`src/rtl/exe_muldiv_stage.sv`:
```
// Execute-stage multiply/divide unit: MUL class with fixed latency, iterative
// restoring divider (1 bit/cycle), COPY1 passthrough, valid/allowin handshake.
module exe_muldiv_stage #(
    parameter int XLEN    = 32,
    parameter int MUL_LAT = 2
) (
    input  logic            clk,
    input  logic            rst_n,
    input  logic            ds_to_es_valid,
    output logic            es_allowin,
    output logic            es_to_ms_valid,
    input  logic            ms_allowin,
    input  logic            flush,
    input  logic [3:0]      op,
    input  logic [XLEN-1:0] op1_data,
    input  logic [XLEN-1:0] op2_data,
    input  logic [4:0]      rd_in,
    input  logic            rd_wen_in,
    output logic [XLEN-1:0] result,
    output logic [4:0]      rd_out,
    output logic            rd_wen_out,
    output logic            busy
);

    localparam int CW       = $clog2(XLEN + 2);
    localparam int MUL_LAST = (MUL_LAT > 1) ? MUL_LAT - 2 : 0;

    localparam logic [1:0] S_IDLE = 2'd0;
    localparam logic [1:0] S_MUL  = 2'd1;
    localparam logic [1:0] S_DIV  = 2'd2;
    localparam logic [1:0] S_DONE = 2'd3;

    logic            es_valid;
    logic [1:0]      state;
    logic [CW-1:0]   cnt;
    logic [XLEN-1:0] res_q, dvd_q, dsr_q, rem_q;
    logic            q_neg, r_neg, is_rem;
    logic [4:0]      rd_q;
    logic            rd_wen_q;

    logic es_ready_go, cap;

    assign es_ready_go    = es_valid && (state == S_DONE);
    assign busy           = es_valid && !es_ready_go;
    assign es_allowin     = !es_valid || (es_ready_go && ms_allowin);
    assign es_to_ms_valid = es_ready_go;
    assign cap            = ds_to_es_valid && es_allowin && !flush;

    assign result     = res_q;
    assign rd_out     = rd_q;
    assign rd_wen_out = rd_wen_q && es_valid;

    // Capture-time decode: the product and divide special cases resolve here,
    // so the MUL state only burns latency and the divider only sees real work.
    logic            op1_neg, op2_neg, div_signed, div_rem, div_zero, div_ovf;
    logic            ma_s, mb_s;
    logic [2*XLEN-1:0] ma, mb, prod;
    logic [XLEN-1:0] a_mag, b_mag, cap_res;
    logic [1:0]      cap_state;

    assign op1_neg    = op1_data[XLEN-1];
    assign op2_neg    = op2_data[XLEN-1];
    assign div_signed = !op[0];
    assign div_rem    = op[1];
    assign div_zero   = (op2_data == '0);
    assign div_ovf    = div_signed && (op1_data == {1'b1, {(XLEN-1){1'b0}}})
                        && (op2_data == '1);
    assign ma_s       = ((op[1:0] == 2'd1) || (op[1:0] == 2'd2)) && op1_neg;
    assign mb_s       = (op[1:0] == 2'd1) && op2_neg;
    assign ma         = {{XLEN{ma_s}}, op1_data};
    assign mb         = {{XLEN{mb_s}}, op2_data};
    assign prod       = ma * mb;
    assign a_mag      = (div_signed && op1_neg) ? -op1_data : op1_data;
    assign b_mag      = (div_signed && op2_neg) ? -op2_data : op2_data;

    always_comb begin
        cap_state = S_DONE;
        cap_res   = op1_data;
        if (!op[3]) begin
            if (!op[2]) begin
                cap_state = (MUL_LAT == 1) ? S_DONE : S_MUL;
                cap_res   = (op[1:0] == 2'd0) ? prod[XLEN-1:0] : prod[2*XLEN-1:XLEN];
            end else if (div_zero) begin
                cap_res = div_rem ? op1_data : '1;
            end else if (div_ovf) begin
                cap_res = div_rem ? '0 : op1_data;
            end else begin
                cap_state = S_DIV;
                cap_res   = '0;
            end
        end
    end

    // One restoring step: shift in the next dividend bit, subtract if it fits.
    logic [XLEN:0]   rsh, diff;
    logic            qbit;
    logic [XLEN-1:0] rem_nx, quo_nx, q_fix, r_fix;

    assign rsh    = {rem_q, dvd_q[XLEN-1]};
    assign diff   = rsh - {1'b0, dsr_q};
    assign qbit   = !diff[XLEN];
    assign rem_nx = qbit ? diff[XLEN-1:0] : rsh[XLEN-1:0];
    assign quo_nx = {dvd_q[XLEN-2:0], qbit};
    assign q_fix  = q_neg ? -quo_nx : quo_nx;
    assign r_fix  = r_neg ? -rem_nx : rem_nx;

    always_ff @(posedge clk or negedge rst_n) begin
        if (!rst_n) begin
            es_valid <= 1'b0;
            state    <= S_IDLE;
            cnt      <= '0;
            res_q    <= '0;
            dvd_q    <= '0;
            dsr_q    <= '0;
            rem_q    <= '0;
            q_neg    <= 1'b0;
            r_neg    <= 1'b0;
            is_rem   <= 1'b0;
            rd_q     <= '0;
            rd_wen_q <= 1'b0;
        end else if (flush) begin
            es_valid <= 1'b0;
            state    <= S_IDLE;
            cnt      <= '0;
        end else if (cap) begin
            es_valid <= 1'b1;
            state    <= cap_state;
            cnt      <= '0;
            res_q    <= cap_res;
            dvd_q    <= a_mag;
            dsr_q    <= b_mag;
            rem_q    <= '0;
            q_neg    <= div_signed && (op1_neg ^ op2_neg);
            r_neg    <= div_signed && op1_neg;
            is_rem   <= div_rem;
            rd_q     <= rd_in;
            rd_wen_q <= rd_wen_in;
        end else begin
            case (state)
                S_MUL: begin
                    cnt <= cnt + CW'(1);
                    if (cnt == CW'(MUL_LAST)) state <= S_DONE;
                end
                S_DIV: begin
                    cnt   <= cnt + CW'(1);
                    dvd_q <= quo_nx;
                    rem_q <= rem_nx;
                    if (cnt == CW'(XLEN - 1)) begin
                        state <= S_DONE;
                        res_q <= is_rem ? r_fix : q_fix;
                    end
                end
                S_DONE: begin
                    if (ms_allowin) begin
                        es_valid <= 1'b0;
                        state    <= S_IDLE;
                    end
                end
                default: ;
            endcase
        end
    end

endmodule

```
`config.mk`:
```
export PLATFORM = ihp-sg13g2
export DESIGN_NAME = exe_muldiv_stage
export DESIGN_NICKNAME = d
export VERILOG_FILES = /design/src/rtl/exe_muldiv_stage.sv
export SDC_FILE = /design/constraint.sdc
export NUM_CORES = 2
export LEC_CHECK = 0
export ABC_AREA = 1
export BUFFER_PORTS_ARGS = -buffer_cell sg13g2_buf_2
export CELL_PAD_IN_SITES_DETAIL_PLACEMENT = 0
export CELL_PAD_IN_SITES_GLOBAL_PLACEMENT = 1
export CORE_MARGIN = 20
export CORE_UTILIZATION = 50
export DETAILED_ROUTE_END_ITERATION = 10
export GPL_TIMING_DRIVEN = 1
export PLACE_DENSITY_LB_ADDON = 0.08
export SLEW_MARGIN = 25
export SYNTH_ARGS = -nofsm -noshare
export SYNTH_HDL_FRONTEND = slang
export SYNTH_SLANG_ARGS = --single-unit
export TNS_END_PERCENT = 5
```
`constraint.sdc`:
```
create_clock -name clk -period 6.5 [get_ports clk]
set_clock_uncertainty 0.1 [all_clocks]
set_input_delay 0.65 -clock clk [delete_from_list [all_inputs] [get_ports clk]]
set_output_delay 0.65 -clock clk [all_outputs]
set_load 0.05 [all_outputs]
```
==> flow_summary.toml <==
[min_path]
min_path_type = "flop to flop"
min_from = "dsr_q[21]$_DFFE_PN0P_"
min_path_cells = 2
min_to = "dsr_q[21]$_DFFE_PN0P_"

[timing]
period_minus_slack_ns = 6.06
hold_viol = 0
timing.slew.headroom = 0.686
slew_violations = 0
fin_ws_ns = 0.437
fmax_mhz = 165
tightest_slew_ns = 0.787
drv_fanout = 1
fin_crit_sh = 0.933
setup_viol = 0

[drt]
vias_per_cell = 5.96
dr.pass1.iters = 5
vias = 60947
wl_um = 281000
antenna_left = 0
drt-initial-drc-count = 3610
route.detailed.drc = 0
wl_per_cell_um = 27.5

[logic_synthesis]
netlist_instances = 9894
synthXorXnorAreaFrac = 0.298
syn_area_um2 = 104000
synth_comb_area_leader = "simple AND/OR/NAND/NOR gates"
synth-compound-area-share = 0.158
yosys.area_share.simple = 0.335
synth_cell_types = 38
synth_nets = 9973
synth_top_flop_cell = "dfrbpq_1"
post_synth.cell_area_avg_um2 = 10.5
ys_seq_elements = 146
ys_warn_count = 1
muxShareOfSynthArea = 0.00122
yosysSeqAreaShare = 0.0686

[grt]
grt_pass1_wl_um = 411000
grt_pass1_vias = 58050
gr-usage-all-layers = 0.143
grt-ovfl-total = 0
antenna_found_initial = 5
grt_max_degree = 17

[placement]
dp_slack_ns = 0.169
dp_hpwl_um = 248000
place_congestion = 0.521
numPortBuffers = 119
placed_area_um2 = 102000

[setup_path]
start_kind = "flop"
cp_slowest_cell = "nand4_1"
reg2reg_slack_ns = 0.44
cp.arrival_ns = 6.13
worstRegToRegCells = 54
reg2reg_from = "rem_q[0]$_DFFE_PN0P_"
max_stage_delay_ns = 0.22
crit_fanout = 6
cpMostUsedCell = "nand2_2"
critPathKind = "flop to flop"
cp.required_ns = 6.57
timing.rr.end = "result[30]$_DFFE_PN0P_"
end_kind = "flop"

[floorplan]
ios = 120
die_y_um = 497
initial_core_util = 0.504
rows = 120
die_w_um = 497
core-area_um2 = 207000
die_area_um2 = 247000
tap_cells = 0

[clock_tree]
clock_latency_ns = 0.30
cts_root_buf = "buf_16"
cts_tree = "built"
clk_pin_slew_ns = 0.02
htree_levels = 5
cts_buffers = 49
clock_path_buffers = 3
clock-sinks = 146
holdBufCountCts = 0

[cells_and_area]
drive_above_1_share = 0.0685
multi_input_area_um2 = 82700
antenna_cells = 0
fin_nets = 10291
nFillCells = 13381
syn_to_final_growth_pct = 0.669
fin_util = 0.507
postLayoutCellArea_um2 = 105000
regArea_um2 = 7150

[outcome]
status = "complete, but fails checks"
violations = "max-fanout violations"

[run]
maxCapViolations = 0
==> registers in the layout, summed over array words and instances, names as in the netlist <==
| signal | flops |
|---|---|
| es_valid | 1 |
| state | 2 |
| rem_q | 32 |
| cnt | 6 |
| is_rem | 1 |
| rd_wen_q | 1 |
| r_neg | 1 |
| dsr_q | 32 |
| q_neg | 1 |
| rd_out | 5 |
| dvd_q | 32 |
| result | 32 |
==> placed cells by master, fill, tap and decap left out, types with 234 or more instances in the layout <==
cell type and count:
nand2_1 1829, xor2_1 1281, inv_1 1030, xnor2_1 864, nor2_1 854, a21oi_1 755, buf_1 548, o21ai_1 518
nand3_1 397, and2_1 341, nand2b_1 313, a21o_1 280, nand2_2 237, buf_2 234
==> layout make-up <==
cell class / count / area share
sequential: 146 / 0.0681
clock buffer: 49 / 0.0212
inverter: 1063 / 0.0562
clock inverter: 14 / 0.000726
timing repair buffer: 831 / 0.0661
multi-input combinational: 8121 / 0.788
==> worst max-delay path: cells and delay by family, from the launching register on <==
kind,cells,cell delay (ns)
xor gates and xnor gates,1,0.12
AOI/OAI and AO/OA,9,1.17
DFF,1,0.20
and+or+nand+nor,42,4.20
buffers and inverters,2,0.15
==> cell families (layout without fill, tap and decap cells) <==
group / Yosys count / after routing
AO/OA/AOI/OAI: 1673 / 1673
multiplexers: 7 / 7
AND/OR/NAND/NOR: 4296 / 4296
flip-flops: 146 / 146
buffers and inverters: 1627 / 1957
XOR/XNOR: 2145 / 2145
==> stage by stage <==
stage	hold WS, ns	setup TNS (ns)	instances
2_1_floorplan	0.164	0	9894
3_3_place_gp	0.180	0	10099
3_5_place_dp	0.193	0	10099
4_1_cts	0.200	0	10162
5_1_grt	0.208	-0.135	10224
6_report	0.201	0	10224
==> routing by layer <==
| metal | GRT usage | routed length [µm] |
|---|---|---|
| Metal5 | 0.000509 | 624 |
| Metal4 | 0.00780 | 17000 |
| Metal3 | 0.248 | 131000 |
| Metal2 | 0.324 | 133000 |
==> cells in the mapped netlist (54+ instances only) <==
cell type	n	area (µm²)
dfrbpq_1	146	7150
buf_16	54	2450
nand2_1	1836	13300
buf_8	114	2690
a21oi_1	755	6850
nand2_2	230	2500
and2_1	342	3100
nand3_1	397	3600
xor2_1	1281	18600
a22oi_1	99	1070
nor2_1	855	6210
nand2b_1	314	2850
xnor2_1	864	12500
buf_2	121	1100
inv_1	1016	5530
o21ai_1	518	4700
buf_1	225	1630
a21o_1	280	3560
nor2b_1	153	1390
==> what timing repair did <==
action	CTS	global route
endpoints found under the setup margin	0	9
endpoints found under the hold margin	0	0
setup buffers	0	62
gates resized for setup	0	26
==> worst max path at each step <==
stage	startpoint	end	slack, ns	cells after the start
final	rem_q[0]$_DFFE_PN0P_	result[30]$_DFFE_PN0P_	0.44	54
after global routing	dsr_q[1]$_DFFE_PN0P_	rem_q[7]$_DFFE_PN0P_	-0.05	68
after CTS	dsr_q[1]$_DFFE_PN0P_	result[31]$_DFFE_PN0P_	0.32	51
after detailed placement	op1_data[1]	result[31]$_DFFE_PN0P_	0.17	55
after global placement	op1_data[1]	result[31]$_DFFE_PN0P_	0.32	55
after floorplan	op1_data[12]	result[31]$_DFFE_PN0P_	1.12	59
Power is left out: the tool's default activity adds up to more than one toggle a clock period on the data nets, which glitch-free logic cannot reach.
